==> src/rtl/adc_avg_pkg.sv <==
// Shared definitions for the per-channel ADC averager.
// Contents:
//   - word addresses of the control/status/overrun/average registers
//   - bit positions inside the CTRL register
//   - acc_width(): accumulator width needed to sum 2**log2_avg samples
package adc_avg_pkg;

   localparam int CTRL_ADDR    = 32'h0000_0000;
   localparam int STATUS_ADDR  = 32'h0000_0001;
   localparam int OVERRUN_ADDR = 32'h0000_0002;
   localparam int AVG_BASE     = 32'h0000_0010;

   localparam int CTRL_ENABLE_BIT = 32'd0;
   localparam int CTRL_CLEAR_BIT  = 32'd1;

   // Summing 2**log2_avg samples of data_w bits never needs more than
   // data_w + log2_avg bits, so the accumulator cannot wrap.
   function automatic int acc_width(input int data_w, input int log2_avg);
      return data_w + log2_avg;
   endfunction

endpackage

==> src/rtl/adc_channel_averager_if.sv <==
// Bundle of the ADC response stream and the Avalon-MM slave port of the
// averager.
// Signals:
//   resp_valid/resp_channel/resp_data    ADC response, single-beat samples
//   s_address/s_read/s_write/
//   s_writedata/s_byteenable             Avalon-MM request side
//   s_waitrequest/s_readdata/
//   s_readdatavalid                      Avalon-MM response side (latency 1)
// Modports:
//   master  drives samples and bus requests (ADC + bus master side)
//   slave   the averager
interface adc_channel_averager_if #(
   parameter int DATA_W = 12,
   parameter int CH_W   = 5,
   parameter int ADDR_W = 10,
   parameter int RD_W   = 16
) ();

   logic                resp_valid;
   logic [CH_W-1:0]     resp_channel;
   logic [DATA_W-1:0]   resp_data;

   logic [ADDR_W-1:0]   s_address;
   logic                s_read;
   logic                s_write;
   logic [RD_W-1:0]     s_writedata;
   logic [RD_W/8-1:0]   s_byteenable;
   logic                s_waitrequest;
   logic [RD_W-1:0]     s_readdata;
   logic                s_readdatavalid;

   modport master (
      output resp_valid, resp_channel, resp_data,
      output s_address, s_read, s_write, s_writedata, s_byteenable,
      input  s_waitrequest, s_readdata, s_readdatavalid
   );

   modport slave (
      input  resp_valid, resp_channel, resp_data,
      input  s_address, s_read, s_write, s_writedata, s_byteenable,
      output s_waitrequest, s_readdata, s_readdatavalid
   );

endinterface

==> src/rtl/adc_chan_acc.sv <==
// One channel of the averager: accumulator, sample counter, latched mean,
// new-data flag and sticky overrun flag.
// Ports:
//   clk, rst     clock and synchronous active-high reset
//   sample_en    accepted sample for this channel this cycle
//   data         sample value
//   clr          zero everything (CTRL clear)
//   rd_clr       AVG register of this channel is being read
//   ovr_clr      write-1-to-clear of this channel's overrun bit
//   result       last completed mean
//   new_flag     a mean has completed since the last AVG read
//   ovr          a mean completed while new_flag was still set
module adc_chan_acc
   import adc_avg_pkg::*;
#(
   parameter int DATA_W   = 12,
   parameter int LOG2_AVG = 4
) (
   input  logic              clk,
   input  logic              rst,
   input  logic              sample_en,
   input  logic [DATA_W-1:0] data,
   input  logic              clr,
   input  logic              rd_clr,
   input  logic              ovr_clr,
   output logic [DATA_W-1:0] result,
   output logic              new_flag,
   output logic              ovr
);

   localparam int ACC_W = acc_width(DATA_W, LOG2_AVG);
   localparam int CNT_W = (LOG2_AVG > 0) ? LOG2_AVG : 1;
   localparam logic [CNT_W-1:0] CNT_LAST = CNT_W'((1 << LOG2_AVG) - 1);

   logic [ACC_W-1:0]  acc_r;
   logic [CNT_W-1:0]  cnt_r;
   logic [DATA_W-1:0] result_r;
   logic              new_r;
   logic              ovr_r;

   logic [ACC_W-1:0]  sum_s;
   logic [DATA_W-1:0] mean_s;
   logic              done_s;

   // Running sum including the current sample, and whether it closes a block.
   always_comb begin
      sum_s  = acc_r + ACC_W'(data);
      mean_s = DATA_W'(sum_s >> LOG2_AVG);
      done_s = sample_en && (cnt_r == CNT_LAST);
   end

   // Accumulator and counter; restart after each completed block.
   always_ff @(posedge clk) begin
      if (rst || clr) begin
         acc_r <= '0;
         cnt_r <= '0;
      end else if (done_s) begin
         acc_r <= '0;
         cnt_r <= '0;
      end else if (sample_en) begin
         acc_r <= sum_s;
         cnt_r <= cnt_r + CNT_W'(1);
      end
   end

   // Result latch and flags; a completing block beats a same-cycle read or W1C.
   always_ff @(posedge clk) begin
      if (rst || clr) begin
         result_r <= '0;
         new_r    <= 1'b0;
         ovr_r    <= 1'b0;
      end else begin
         if (done_s) begin
            result_r <= mean_s;
            new_r    <= 1'b1;
         end else if (rd_clr) begin
            new_r    <= 1'b0;
         end
         if (done_s && new_r) begin
            ovr_r <= 1'b1;
         end else if (ovr_clr) begin
            ovr_r <= 1'b0;
         end
      end
   end

   assign result   = result_r;
   assign new_flag = new_r;
   assign ovr      = ovr_r;

endmodule

==> src/rtl/adc_channel_averager.sv <==
// Per-channel decimating averager on the ADC response stream with an
// Avalon-MM slave (read latency 1) exposing results and flags.
// Ports:
//   clk_clk      sole clock
//   reset_reset  synchronous active-high reset
//   bus          slave side of adc_channel_averager_if (ADC stream + Avalon-MM)
// Register map (word addresses):
//   0x00 CTRL     bit0 enable (RW), bit1 clear (W, reads 0)
//   0x01 STATUS   new[] flags
//   0x02 OVERRUN  ovr[] flags, write 1 to clear
//   0x10+c AVG[c] latest mean; reading it clears new[c]
module adc_channel_averager
   import adc_avg_pkg::*;
#(
   parameter int DATA_W   = 12,
   parameter int CH_W     = 5,
   parameter int NUM_CH   = 8,
   parameter int LOG2_AVG = 4,
   parameter int ADDR_W   = 10,
   parameter int RD_W     = 16
) (
   input  logic                 clk_clk,
   input  logic                 reset_reset,
   adc_channel_averager_if.slave bus
);

   logic              enable_r;
   logic [RD_W-1:0]   readdata_r;
   logic              readdatavalid_r;

   logic              wr_en_s;
   logic              ctrl_wr_s;
   logic              clear_s;
   logic              accept_s;
   logic [NUM_CH-1:0] sample_en_s;
   logic [NUM_CH-1:0] rd_clr_s;
   logic [NUM_CH-1:0] ovr_clr_s;
   logic [NUM_CH-1:0] new_vec_s;
   logic [NUM_CH-1:0] ovr_vec_s;
   logic [DATA_W-1:0] result_s [NUM_CH];
   logic [RD_W-1:0]   avg_s;
   logic [RD_W-1:0]   rdata_s;
   logic              unused_s;

   // Upper write-data/byte-enable bits only matter for wider channel counts.
   assign unused_s = ^{bus.s_writedata, bus.s_byteenable};

   // Bus decode and per-channel strobes; a write alongside a read is dropped,
   // and a clear discards any sample in the same cycle.
   always_comb begin
      wr_en_s     = bus.s_write && !bus.s_read;
      ctrl_wr_s   = wr_en_s && (bus.s_address == ADDR_W'(CTRL_ADDR)) && bus.s_byteenable[0];
      clear_s     = ctrl_wr_s && bus.s_writedata[CTRL_CLEAR_BIT];
      accept_s    = bus.resp_valid && enable_r && (int'(bus.resp_channel) < NUM_CH) && !clear_s;
      sample_en_s = '0;
      rd_clr_s    = '0;
      ovr_clr_s   = '0;
      for (int c = 0; c < NUM_CH; c++) begin
         sample_en_s[c] = accept_s && (bus.resp_channel == CH_W'(c));
         rd_clr_s[c]    = bus.s_read && (bus.s_address == ADDR_W'(AVG_BASE + c));
         ovr_clr_s[c]   = wr_en_s && (bus.s_address == ADDR_W'(OVERRUN_ADDR)) &&
                          bus.s_byteenable[c / 8] && bus.s_writedata[c];
      end
   end

   // Channel datapaths.
   for (genvar g = 0; g < NUM_CH; g++) begin : g_chan
      adc_chan_acc #(
         .DATA_W   (DATA_W),
         .LOG2_AVG (LOG2_AVG)
      ) u_acc (
         .clk       (clk_clk),
         .rst       (reset_reset),
         .sample_en (sample_en_s[g]),
         .data      (bus.resp_data),
         .clr       (clear_s),
         .rd_clr    (rd_clr_s[g]),
         .ovr_clr   (ovr_clr_s[g]),
         .result    (result_s[g]),
         .new_flag  (new_vec_s[g]),
         .ovr       (ovr_vec_s[g])
      );
   end

   // Read mux; unmapped addresses return zero.
   always_comb begin
      avg_s = '0;
      for (int c = 0; c < NUM_CH; c++) begin
         avg_s = avg_s | ((bus.s_address == ADDR_W'(AVG_BASE + c)) ? RD_W'(result_s[c]) : '0);
      end
      rdata_s = '0;
      case (bus.s_address)
         ADDR_W'(CTRL_ADDR):    rdata_s = RD_W'(enable_r);
         ADDR_W'(STATUS_ADDR):  rdata_s = RD_W'(new_vec_s);
         ADDR_W'(OVERRUN_ADDR): rdata_s = RD_W'(ovr_vec_s);
         default:               rdata_s = avg_s;
      endcase
   end

   // Enable bit keeps its last written value across a clear.
   always_ff @(posedge clk_clk) begin
      if (reset_reset) begin
         enable_r <= 1'b1;
      end else if (ctrl_wr_s) begin
         enable_r <= bus.s_writedata[CTRL_ENABLE_BIT];
      end
   end

   // Read pipeline stage; reset kills any read still in flight.
   always_ff @(posedge clk_clk) begin
      if (reset_reset) begin
         readdata_r      <= '0;
         readdatavalid_r <= 1'b0;
      end else begin
         readdatavalid_r <= bus.s_read;
         if (bus.s_read) begin
            readdata_r <= rdata_s;
         end
      end
   end

   assign bus.s_waitrequest   = 1'b0;
   assign bus.s_readdata      = readdata_r;
   assign bus.s_readdatavalid = readdatavalid_r;

endmodule
==> src/flat_wrapper.sv <==
// flat-port wrapper written by rule: the top's interface ports become plain ports
module adc_channel_averager_flat import adc_avg_pkg::*;
#(
   parameter int DATA_W   = 12,
   parameter int CH_W     = 5,
   parameter int NUM_CH   = 8,
   parameter int LOG2_AVG = 4,
   parameter int ADDR_W   = 10,
   parameter int RD_W     = 16
)
  (clk_clk, reset_reset, bus_resp_valid, bus_resp_channel, bus_resp_data, bus_s_address, bus_s_read, bus_s_write, bus_s_writedata, bus_s_byteenable, bus_s_waitrequest, bus_s_readdata, bus_s_readdatavalid);
  adc_channel_averager_if #(.DATA_W(DATA_W), .CH_W(CH_W), .ADDR_W(ADDR_W), .RD_W(RD_W)) bus_i ();
  input  logic clk_clk;
  input  logic reset_reset;
  input wire logic [$bits(bus_i.resp_valid)-1:0] bus_resp_valid;
  input wire logic [$bits(bus_i.resp_channel)-1:0] bus_resp_channel;
  input wire logic [$bits(bus_i.resp_data)-1:0] bus_resp_data;
  input wire logic [$bits(bus_i.s_address)-1:0] bus_s_address;
  input wire logic [$bits(bus_i.s_read)-1:0] bus_s_read;
  input wire logic [$bits(bus_i.s_write)-1:0] bus_s_write;
  input wire logic [$bits(bus_i.s_writedata)-1:0] bus_s_writedata;
  input wire logic [$bits(bus_i.s_byteenable)-1:0] bus_s_byteenable;
  output wire logic [$bits(bus_i.s_waitrequest)-1:0] bus_s_waitrequest;
  output wire logic [$bits(bus_i.s_readdata)-1:0] bus_s_readdata;
  output wire logic [$bits(bus_i.s_readdatavalid)-1:0] bus_s_readdatavalid;
  assign bus_i.resp_valid = bus_resp_valid;
  assign bus_i.resp_channel = bus_resp_channel;
  assign bus_i.resp_data = bus_resp_data;
  assign bus_i.s_address = bus_s_address;
  assign bus_i.s_read = bus_s_read;
  assign bus_i.s_write = bus_s_write;
  assign bus_i.s_writedata = bus_s_writedata;
  assign bus_i.s_byteenable = bus_s_byteenable;
  assign bus_s_waitrequest = bus_i.s_waitrequest;
  assign bus_s_readdata = bus_i.s_readdata;
  assign bus_s_readdatavalid = bus_i.s_readdatavalid;
  adc_channel_averager #(.DATA_W(DATA_W), .CH_W(CH_W), .NUM_CH(NUM_CH), .LOG2_AVG(LOG2_AVG), .ADDR_W(ADDR_W), .RD_W(RD_W)) u_core (.clk_clk(clk_clk), .reset_reset(reset_reset), .bus(bus_i));
endmodule
==> config.mk <==
export PLATFORM = asap7
export DESIGN_NAME = adc_channel_averager_flat
export DESIGN_NICKNAME = d
export VERILOG_FILES = /design/src/rtl/adc_avg_pkg.sv /design/src/rtl/adc_channel_averager_if.sv /design/src/rtl/adc_chan_acc.sv /design/src/rtl/adc_channel_averager.sv /design/src/flat_wrapper.sv
export SDC_FILE = /design/constraint.sdc
export NUM_CORES = 1
export LEC_CHECK = 0
export BUFFER_PORTS_ARGS = -buffer_cell BUFx2_ASAP7_75t_R
export CORE_MARGIN = 0.5
export CORE_UTILIZATION = 32
export CORNER = TC
export DETAILED_ROUTE_END_ITERATION = 10
export PLACE_DENSITY = 0.56
export SLEW_MARGIN = 25
export SYNTH_ARGS = -nofsm -noshare
export SYNTH_HDL_FRONTEND = slang
export SYNTH_HIERARCHICAL = 1
export SYNTH_MINIMUM_KEEP_SIZE = 0
export SYNTH_SLANG_ARGS = --single-unit
==> constraint.sdc <==
# times in ps, capacitances in fF
create_clock -name clk_clk -period 1330 [get_ports clk_clk]
set_input_delay 66.5 -clock clk_clk [delete_from_list [all_inputs] [get_ports clk_clk]]
set_output_delay 66.5 -clock clk_clk [all_outputs]
set_load 2 [all_outputs]
==> impl_metrics.env, run 1 <==
export IMPL_ctsResizeCount=0
export IMPL_first_pass_iters=4
export IMPL_place_congestion=0.5865
export IMPL_clkTransAtPathRegs_ps=17
export IMPL_drive_gt1_frac=0.3315
export IMPL_cts_setup_buffers=0
export IMPL_endpoint_kind="flop"
export IMPL_cts_hold_buf=0
export IMPL_synth_area_per_cell_um2=0.1198
export IMPL_insertion_delay_ps=93
export IMPL_setup_tns_ps=0
export IMPL_rsz0062_at_grt="no"
export IMPL_path_cells="BUFx2, INVx1, NAND3x1, OR5x1, AND5x1, AND3x2, INVx2, OR5x1, NAND2x1, OR3x1, NOR3x1, AO21x1, AO21x1"
export IMPL_globalRoute_totalOverflow=0
export IMPL_period_share=0.5106
export IMPL_routed_wl_m4_um=601
export IMPL_p_per_area_nw_per_um2=1710
export IMPL_p_int_mw=0.3958
export IMPL_grtUsageTotal=0.08714
export IMPL_vdd_ir_drop_worst_mv=0.7761
export IMPL_worst_pin_slew_ps=216.3
export IMPL_syn_inst=2612
export IMPL_whs_ps=21.56
export IMPL_finalMaxSlewViolations=0
export IMPL_cp_num_buf_inv=3
export IMPL_post_dp_hpwl_um=5649
export IMPL_crit_type="input pin to flop"
export IMPL_final_cell_mix="INVx1 (319), DFFHQNx1 (286), AND3x1 (208)"
export IMPL_hold_class="input pin to flop"
export IMPL_cts_made_buffers=19
export IMPL_seq_area_um2=83.40
export IMPL_ys_warn_count=41
export IMPL_crit_family="simple AND/OR/NAND/NOR gates"
export IMPL_yosys_register_bits=286
export IMPL_drv_cap=0
export IMPL_coreArea_um2=969.1
export IMPL_synth_cell_area_um2=312.8
export IMPL_cp_slowest_stage_delay_ps=115
export IMPL_max_slew_margin_rel=0.3241
export IMPL_root_buffer="BUFx8"
export IMPL_wl_m2_um=3372
export IMPL_initial_core_util=0.3228
export IMPL_postSynth_asyncResetShare=0
export IMPL_clkPwrFrac=0.378
export IMPL_setup_viol_count_final=0
export IMPL_timing_fmax_mhz=1472
export IMPL_synth_cell_types=49
export IMPL_worstPathMaxFanout=26
export IMPL_n_antenna_cell=0
export IMPL_post_place_ws_ps=570.3
export IMPL_drc=0
export IMPL_nFillCells=4486
export IMPL_nNetsFinal=2625
export IMPL_fin_util=0.3320
export IMPL_drt_iter0_drc=633
export IMPL_synth_seq_area_share=0.2666
export IMPL_seqPwrFrac=0.493
export IMPL_die_w_um=32.26
export IMPL_cts_sinks=286
export IMPL_p_switching_mw=0.1543
export IMPL_cts_buffer_depth=3
export IMPL_finalHoldViolCount=0
export IMPL_die_area_um2=1041
export IMPL_cp_data_required_time_ps=1412
export IMPL_crit_path_top_delay_cell="OR5x1"
export IMPL_die_y_um=32.26
export IMPL_wl_m3_um=3653
export IMPL_rows=115
export IMPL_highest_layer="M5"
export IMPL_grt_pass1_wl_um=11590
export IMPL_ios=68
export IMPL_sw_frac_of_total=0.2804
export IMPL_grt_pass1_vias=20853
export IMPL_combPwrFrac=0.129
export IMPL_worstSetupStartpointType="input pin"
export IMPL_drt_wirelength_per_cell_um=2.726
export IMPL_multi_input_area_um2=202.6
export IMPL_layout_commonest_cell="INVx1"
export IMPL_cp_arrival_ps=761
export IMPL_outcome="completed"
export IMPL_detail_route_wirelength_um=7815
export IMPL_grt_max_degree=49
export IMPL_synth_main_ff_cell="DFFHQNx1"
export IMPL_ant_nets=0
export IMPL_power_leakage_nw=307.0
export IMPL_num_vias=23513
export IMPL_area_growth_pct=2.871
export IMPL_viasPerCell=8.201
export IMPL_min_period_ps=679.1
export IMPL_worst_clock_skew_ps=9.575
export IMPL_h_tree_depth=1
export IMPL_port_buffers=53
export IMPL_total_power_mw=0.5504
export IMPL_tritoncts="built"
export IMPL_layout_setup_ws_ps=650.9
## path summary, 6_finish.rpt
kind / to / cells after the start / slack, ps / startpoint
worst max-delay path: u_core/g_chan[2].u_acc/acc_r[13] / 13 / 651 / bus_s_read
worst min-delay path: u_core/g_chan[5].u_acc/ovr / 4 / 22 / bus_s_writedata[5]
worst max register to register: u_core/g_chan[2].u_acc/acc_r[13] / 10 / 738 / u_core/enable_r
worst min register to register: u_core/g_chan[7].u_acc/ovr / 2 / 68 / u_core/g_chan[7].u_acc/ovr
## synthesized netlist by cell type, drive strengths merged, types with 42 or more instances
| master | count | area [µm²] |
|---|---|---|
| OR3 | 129 | 11.52 |
| AND4 | 76 | 7.902 |
| AND2 | 190 | 17.20 |
| NAND2 | 137 | 12.04 |
| DFFHQN | 286 | 83.40 |
| INV | 344 | 15.41 |
| AOI21 | 56 | 6.532 |
| AND3 | 214 | 18.81 |
| OR4 | 57 | 5.832 |
| BUF | 127 | 11.30 |
| AO32 | 44 | 5.132 |
| NOR2 | 109 | 9.594 |
| OA211 | 144 | 16.80 |
| OA21 | 100 | 10.21 |
| AO21 | 125 | 10.94 |
| XNOR2 | 144 | 23.21 |
| OR2 | 42 | 3.907 |
## per-layer routing
layer	global-route usage	up-vias
M1	-	9063
M2	0.2219	13138
M3	0.1729	1214
M4	0.01433	98
M5	0.01369	0
M6	0	0
M7	0	-
## worst min-delay path, cell delays in order
cell	delay [ps]
BUFx2	16
AND2x2	20
OAI22x1	8
AND2x2	18
## power by group through the flow
stage / Clock [mW] / Sequential (mW) / Combinational, mW
after floorplan: 0 / 0.276 / 0.0585
after global routing: 0.218 / 0.271 / 0.0745
final: 0.208 / 0.271 / 0.0711
after global placement: 0 / 0.280 / 0.0703
after CTS: 0.210 / 0.272 / 0.0711
after detailed placement: 0 / 0.280 / 0.0709
## per-stage QoR
stage	cell area (µm²)	instances
after floorplan	313.0	2616
after global placement	314.3	2834
after detailed placement	314.3	2834
after CTS	321.8	2867
after global routing	321.8	2867
final	321.8	2867
## final cells by class
| cell class | count | area share |
|---|---|---|
| Clock buffer | 23 | 0.01944 |
| Sequential cell | 286 | 0.2592 |
| Timing Repair Buffer | 57 | 0.01309 |
| Tie cell | 5 | 0.0006797 |
| Clock inverter | 10 | 0.003851 |
| Multi-Input combinational cell | 1854 | 0.6298 |
| Tap cell | 288 | 0.02610 |
| Inverter | 344 | 0.04789 |
## cells by family (layout without fill, tap and decap cells)
kind of cell / Yosys count / after routing / share of synthesized area
simple gates: 1027 / 1027 / 0.3108
compound gates: 627 / 627 / 0.2349
buf+inv: 471 / 434 / 0.08539
flops: 286 / 286 / 0.2666
xor+xnor: 168 / 168 / 0.08651
fa+ha+maj: 32 / 32 / 0.01566
other cells: 1 / 5 / 0.0001398
## state kept, by name, indices dropped and copies added (netlist names)
name,count
u_core/g_chan.u_acc/ovr,8
u_core/bus.s_readdatavalid,1
u_core/g_chan.u_acc/cnt_r,32
u_core/enable_r,1
u_core/g_chan.u_acc/new_flag,8
u_core/g_chan.u_acc/result,96
u_core/bus.s_readdata,12
u_core/g_chan.u_acc/acc_r,128
Note: power is estimated with default switching activity, not from simulation.
==> run 2, diff against run 1 <==
==> constraint.sdc (replaced) <==
# times in ps, capacitances in fF
create_clock -name clk_clk -period 660 [get_ports clk_clk]
set_input_delay 33 -clock clk_clk [delete_from_list [all_inputs] [get_ports clk_clk]]
set_output_delay 33 -clock clk_clk [all_outputs]
set_load 2 [all_outputs]
==> run 2 against run 1 <==
  * Via count increased by 0.31%
  * Clock-buffer cell count is 5 higher
  * Register-to-register slack worse by 540 ps
  * Non-clock buffer count increased by 29
  * First-iteration DRC count up 21%
  * Global-route usage up 0.083 points
  * Clock skew decreased by 1.3 ps
  * Routed wire length rose by 1.4%
  * Utilization is 0.35 points higher
  * Sequential share of layout area is 0.27 points lower
==> impl_metrics.env, run 2 (synthesis results as in run 1) <==
export IMPL_wl_m3_um=3768
export IMPL_cts_made_buffers=19
export IMPL_final_cell_mix="INVx1 (319), DFFHQNx1 (286), AND3x1 (208)"
export IMPL_h_tree_depth=1
export IMPL_max_slew_margin_rel=0.3073
export IMPL_grt_max_degree=41
export IMPL_rows=115
export IMPL_setup_viol_count_final=0
export IMPL_period_share=0.7271
export IMPL_nNetsFinal=2654
export IMPL_finalMaxSlewViolations=0
export IMPL_area_growth_pct=3.953
export IMPL_largest_register_ffs=128
export IMPL_grtUsagem4=0.01669
export IMPL_die_area_um2=1041
export IMPL_insertion_delay_ps=91
export IMPL_endpoint_kind="flop"
export IMPL_finalHoldViolCount=0
export IMPL_globalRoute_totalOverflow=0
export IMPL_cts_buffer_depth=3
export IMPL_drt_wirelength_per_cell_um=2.735
export IMPL_timing_fmax_mhz=2084
export IMPL_drive_gt1_frac=0.3390
export IMPL_die_y_um=32.26
export IMPL_path_cells="BUFx2, OR4x2, OR2x2, OR5x1, INVx1, BUFx3, NOR2x1, NAND2x1, OR3x1, NOR3x1, AO21x1, AO21x1"
export IMPL_grt_most_used_layer="M2"
export IMPL_ant_nets=0
export IMPL_clkTransAtPathRegs_ps=16
export IMPL_ctsResizeCount=0
export IMPL_routed_wl_m4_um=612
export IMPL_detail_route_wirelength_um=7921
export IMPL_initial_core_util=0.3228
export IMPL_vdd_ir_drop_worst_mv=1.770
export IMPL_hold_class="input pin to flop"
export IMPL_tritoncts="built"
export IMPL_top_register="u_core/g_chan.u_acc/acc_r"
export IMPL_grt_m2_usage=0.2234
export IMPL_ios=68
export IMPL_p_per_area_nw_per_um2=3499
export IMPL_worstSetupStartpointType="input pin"
export IMPL_root_buffer="BUFx8"
export IMPL_cp_slowest_stage_delay_ps=79
export IMPL_port_buffers=53
export IMPL_drv_cap=0
export IMPL_grtUsageTotal=0.08797
export IMPL_crit_top_cell="AO21x1"
export IMPL_wl_m2_um=3413
export IMPL_cp_num_buf_inv=3
export IMPL_crit_family="simple AND/OR/NAND/NOR gates"
export IMPL_first_pass_iters=6
export IMPL_outcome="completed"
export IMPL_setup_tns_ps=0
export IMPL_worst_pin_slew_ps=221.7
export IMPL_coreArea_um2=969.1
export IMPL_place_congestion=0.5768
export IMPL_min_period_ps=479.9
export IMPL_cp_arrival_ps=559
export IMPL_n_antenna_cell=0
export IMPL_cp_data_required_time_ps=739
export IMPL_post_dp_hpwl_um=5739
export IMPL_worstPathMaxFanout=21
export IMPL_crit_path_top_delay_cell="NAND2x1"
export IMPL_drt_iter0_drc=767
export IMPL_grt_pass1_wl_um=11690
export IMPL_viasPerCell=8.144
export IMPL_grt_pass1_vias=21041
export IMPL_rsz0062_at_grt="no"
export IMPL_nFillCells=4523
export IMPL_drc=0
export IMPL_crit_type="input pin to flop"
export IMPL_use_m3=0.1769
export IMPL_cts_sinks=286
export IMPL_total_power_mw=1.138
export IMPL_worst_clock_skew_ps=8.265
export IMPL_die_w_um=32.26
export IMPL_num_vias=23586
export IMPL_layout_commonest_cell="INVx1"
export IMPL_power_leakage_nw=312.7
[run 2: cell types whose count changed in the layout (fill, tap and decap cells not counted), moves of 2 or more]
cell    previous run  this run
BUFx4f             1         3
BUFx24             0         2
INVx5              3         1
INVx3              4         1
BUFx2             54        63
BUFx3              4        24
[run 2: worst register-to-register path: stages (launching register included)]
cell,delay [ps]
DFFHQNx1,66
NOR2x1,20
AND5x1,51
AND3x2,39
INVx2,32
OR5x1,56
BUFx3,36
OR3x1,59
OR3x1,41
NOR3x1,16
AO21x1,18
OR3x1,16
[run 2: power by group]
part	total (mW)	internal, mW	switching [mW]
registers	0.547	0.529	0.0179
logic	0.145	0.0607	0.0840
clock network	0.446	0.241	0.205
[run 2: per-stage QoR]
| stage | hold slack (ps) | area [µm²] | worst slack (ps) | cells | util |
|---|---|---|---|---|---|
| after global routing | 5.018 | 325.2 | 174.4 | 2896 | 0.3355 |
| after floorplan | 38.73 | 313.0 | 211.4 | 2616 | - |
| final | 6.636 | 325.2 | 180.1 | 2896 | 0.3355 |
| after global placement | 68.12 | 316.2 | 109.6 | 2855 | 0.3263 |
| after CTS | 3.698 | 325.2 | 192.2 | 2896 | 0.3355 |
| after detailed placement | 68.86 | 316.2 | 102.5 | 2855 | 0.3263 |
[run 2: path summary, 6_finish.rpt]
check                                                 from                          endpoint  slack, ps  depth (start not counted)
worst max-delay path                      bus_s_address[2]  u_core/g_chan[4].u_acc/acc_r[13]        180                         12
worst max register to register             u_core/enable_r  u_core/g_chan[5].u_acc/result[9]        193                         11
worst min register to register  u_core/g_chan[7].u_acc/ovr        u_core/g_chan[7].u_acc/ovr         69                          2
worst min-delay path                    bus_s_writedata[2]        u_core/g_chan[2].u_acc/ovr          7                          5
[run 2: layout make-up]
cell class	instances	area [µm²]	share of cell area
clock buffer	28	7.436	0.02287
clock inverter	5	0.9623	0.002959
inverter	344	15.41	0.04739
multi-input combinational	1854	202.6	0.6232
sequential	286	83.40	0.2565
tap	288	8.398	0.02583
tie	5	0.2187	0.0006726
timing repair buffer	86	6.692	0.02058
[run 2: routing by layer]
metal	up-vias	share of wire
M4	95	0.077
M3	1240	0.48
M1	9123	-
M6	0	0.00013
M5	4	0.016
M2	13124	0.43
M7	-	0
[run 2: what timing repair did]
item,4_1_cts,5_1_grt
setup buffers,0,0
hold buffers,8,0
endpoints found under the setup margin,0,0
endpoints found under the hold margin,9,0
==> run 3, diff against run 2 <==
--- a/config.mk
+++ b/config.mk
@@ -5,6 +5,7 @@
 export SDC_FILE = /design/constraint.sdc
 export NUM_CORES = 1
 export LEC_CHECK = 0
+export ABC_AREA = 1
 export BUFFER_PORTS_ARGS = -buffer_cell BUFx2_ASAP7_75t_R
 export CORE_MARGIN = 0.5
 export CORE_UTILIZATION = 32
==> constraint.sdc (replaced) <==
# times in ps, capacitances in fF
create_clock -name clk_clk -period 465 [get_ports clk_clk]
set_input_delay 23.25 -clock clk_clk [delete_from_list [all_inputs] [get_ports clk_clk]]
set_output_delay 23.25 -clock clk_clk [all_outputs]
set_load 2 [all_outputs]
==> run 3 against run 2 <==
  * Non-clock buffer count is 28 higher
  * Final area is 15% higher
  * Routed wire length is 4.0% higher
  * Critical path depth stayed put
==> impl_metrics.env, run 3 <==
export IMPL_outcome="completed"
export IMPL_hold_class="input pin to flop"
export IMPL_synth_area_leaders="DFFHQNx1 (24%), AOI21x1 (10%), NAND2x1 (9.7%), NOR2x1 (8.3%), XOR2x2 (7.3%)"
export IMPL_top_register="u_core/g_chan.u_acc/acc_r"
export IMPL_rows=123
export IMPL_setup_viol_count_final=0
export IMPL_cp_arrival_ps=517
export IMPL_cts_sinks=286
export IMPL_grt_pass1_vias=21375
export IMPL_setup_tns_ps=0
export IMPL_drt_wirelength_per_cell_um=2.405
export IMPL_rsz0062_at_grt="no"
export IMPL_drc=0
export IMPL_insertion_delay_ps=90
export IMPL_hold_end="u_core/g_chan[6].u_acc/ovr"
export IMPL_syn_inst=3035
export IMPL_final_cell_mix="INVx1 (519), NAND2x1 (393), NOR2x1 (334)"
export IMPL_largest_register_ffs=128
export IMPL_timing_fmax_mhz=2283
export IMPL_grt_pass1_wl_um=12270
export IMPL_root_buffer="BUFx8"
export IMPL_h_tree_depth=1
export IMPL_yosys_register_bits=286
export IMPL_die_y_um=34.25
export IMPL_worstPathMaxFanout=13
export IMPL_drv_cap=0
export IMPL_multi_input_area_um2=234.9
export IMPL_layout_commonest_cell="INVx1"
export IMPL_period_share=0.9419
export IMPL_vdd_ir_drop_worst_mv=2.606
export IMPL_num_vias=23761
export IMPL_port_buffers=53
export IMPL_ys_warn_count=41
export IMPL_post_place_ws_ps=-5.090
export IMPL_max_slew_margin_rel=0.2904
export IMPL_synth_top_cell_area_share=0.2357
export IMPL_power_leakage_nw=326.9
export IMPL_whs_ps=6.381
export IMPL_viasPerCell=6.935
export IMPL_synth_seq_area_share=0.2357
export IMPL_globalRoute_totalOverflow=0
export IMPL_wl_m2_um=3780
export IMPL_synth_most_common_cell="INVx1"
export IMPL_nNetsFinal=3164
export IMPL_yosys_area_top_type="DFFHQNx1"
export IMPL_synth_area_per_cell_um2=0.1166
export IMPL_cts_setup_buffers=0
export IMPL_cts_made_buffers=19
export IMPL_r2r_cells=12
export IMPL_min_period_ps=438.0
export IMPL_initial_core_util=0.3209
export IMPL_synth_main_ff_cell="DFFHQNx1"
export IMPL_die_w_um=34.25
export IMPL_worst_clock_skew_ps=9.129
export IMPL_layout_setup_ws_ps=27.03
export IMPL_ios=68
export IMPL_postSynth_asyncResetShare=0
export IMPL_r2r_setup_slack_ps=27
export IMPL_reg2reg_from="u_core/enable_r"
export IMPL_worstSetupStartpointType="flop"
export IMPL_finalMaxSlewViolations=0
export IMPL_drive_gt1_frac=0.2290
export IMPL_die_area_um2=1173
export IMPL_cp_data_required_time_ps=544
export IMPL_wl_m3_um=3943
export IMPL_clkTransAtPathRegs_ps=18
export IMPL_ant_nets=0
export IMPL_seq_area_um2=83.40
export IMPL_fin_util=0.3388
export IMPL_detail_route_wirelength_um=8241
export IMPL_routed_wl_m4_um=408
export IMPL_nFillCells=5346
export IMPL_ctsResizeCount=0
export IMPL_n_antenna_cell=0
export IMPL_synth_cell_area_um2=353.9
export IMPL_cts_buffer_depth=3
export IMPL_whs_path_depth=5
export IMPL_holdCritStartpoint="bus_s_writedata[6]"
export IMPL_r2r_end="u_core/g_chan[4].u_acc/acc_r[2]"
export IMPL_coreArea_um2=1103
export IMPL_crit_type="flop to flop"
export IMPL_synth_cell_types=39
export IMPL_finalHoldViolCount=0
export IMPL_grt_max_degree=27
export IMPL_place_congestion=0.5940
export IMPL_drt_iter0_drc=280
export IMPL_worst_pin_slew_ps=227.1
export IMPL_area_growth_pct=5.578
export IMPL_grtUsageTotal=0.08331
export IMPL_endpoint_kind="flop"
export IMPL_cts_hold_buf=9
export IMPL_tritoncts="built"
export IMPL_p_per_area_nw_per_um2=4265
export IMPL_yosys_top_cells_count="INVx1 (519), NAND2x1 (393), NOR2x1 (334), AOI21x1 (302), DFFHQNx1 (286)"
export IMPL_first_pass_iters=4
export IMPL_post_dp_hpwl_um=6643
==> run 3: cell types whose count changed in the layout (fill, tap and decap cells not counted), moves of 121 or more <==
cell	before	now
AOI21x1	56	302
NOR2x1	108	334
NAND2x1	136	393
INVx1	319	519
OAI21x1	40	161
AND2x2	180	35
AND3x1	208	62
OA211x2	144	0
XOR2x2	24	160
==> run 3: cells by family (layout without fill, tap and decap cells) <==
family,count (synthesis),after routing,synth area share
AO/OA/AOI/OAI,799,799,0.2552
AND/OR/NAND/NOR,1036,1036,0.2949
adder cells (fa/ha/maj),8,8,0.004614
other,1,5,0.0001236
XOR/XNOR,240,240,0.1091
buffers and inverters,665,744,0.1004
flip-flops,286,286,0.2357
==> run 3: per-layer routing <==
metal	part of all wire	global-route usage
M7	0	0
M6	0	0
M5	0.013	0.008150
M4	0.050	0.01149
M3	0.48	0.1680
M2	0.46	0.2148
==> run 3: worst max-delay path by stage <==
stage / endpoint / startpoint / slack, ps
final: u_core/g_chan[4].u_acc/acc_r[2] / u_core/enable_r / 27
after floorplan: u_core/g_chan[4].u_acc/acc_r[10] / bus_s_read / 63
after detailed placement: u_core/g_chan[4].u_acc/acc_r[3] / bus_s_address[6] / -5
after CTS: u_core/g_chan[4].u_acc/acc_r[2] / u_core/enable_r / 27
after global placement: u_core/g_chan[4].u_acc/acc_r[3] / bus_s_address[6] / -1
after global routing: u_core/g_chan[4].u_acc/acc_r[2] / u_core/enable_r / 7
==> run 3: final cells by class <==
type	count	share of cell area
clock inverter	10	0.005307
sequential	286	0.2232
tie	5	0.0005853
clock buffer	23	0.01772
timing repair buffer	114	0.02568
tap	308	0.02404
inverter	597	0.07477
multi-input combinational	2083	0.6287
==> run 3: per-stage QoR <==
step           instance area [µm²]  instances  power [mW]
3_5_place_dp                 364.4       3384      0.9948
4_1_cts                      373.6       3426       1.605
3_3_place_gp                 364.4       3384      0.9945
5_1_grt                      373.6       3426       1.632
6_report                     373.6       3426       1.594
2_1_floorplan                354.1       3039      0.9340
==> run 3: worst max-delay path, stage by stage, from the launching register on <==
cell and delay [ps]:
DFFHQNx1 59, INVx1 21, AND4x1 39, OAI21x1 48, NOR3x1 37, INVx3 11
OR3x2 41, NOR2x2 18, NAND2x2 28, NAND2x2 44, INVx3 31, OA21x2 27
OA21x2 17
==> run 3: power breakdown <==
group | leakage [nW] | internal (mW) | switching [mW]
Clock | 12.0 | 0.319 | 0.307
Combinational | 252 | 0.0831 | 0.148
Sequential | 62.6 | 0.733 | 0.00457
Total | 327 | 1.13 | 0.459
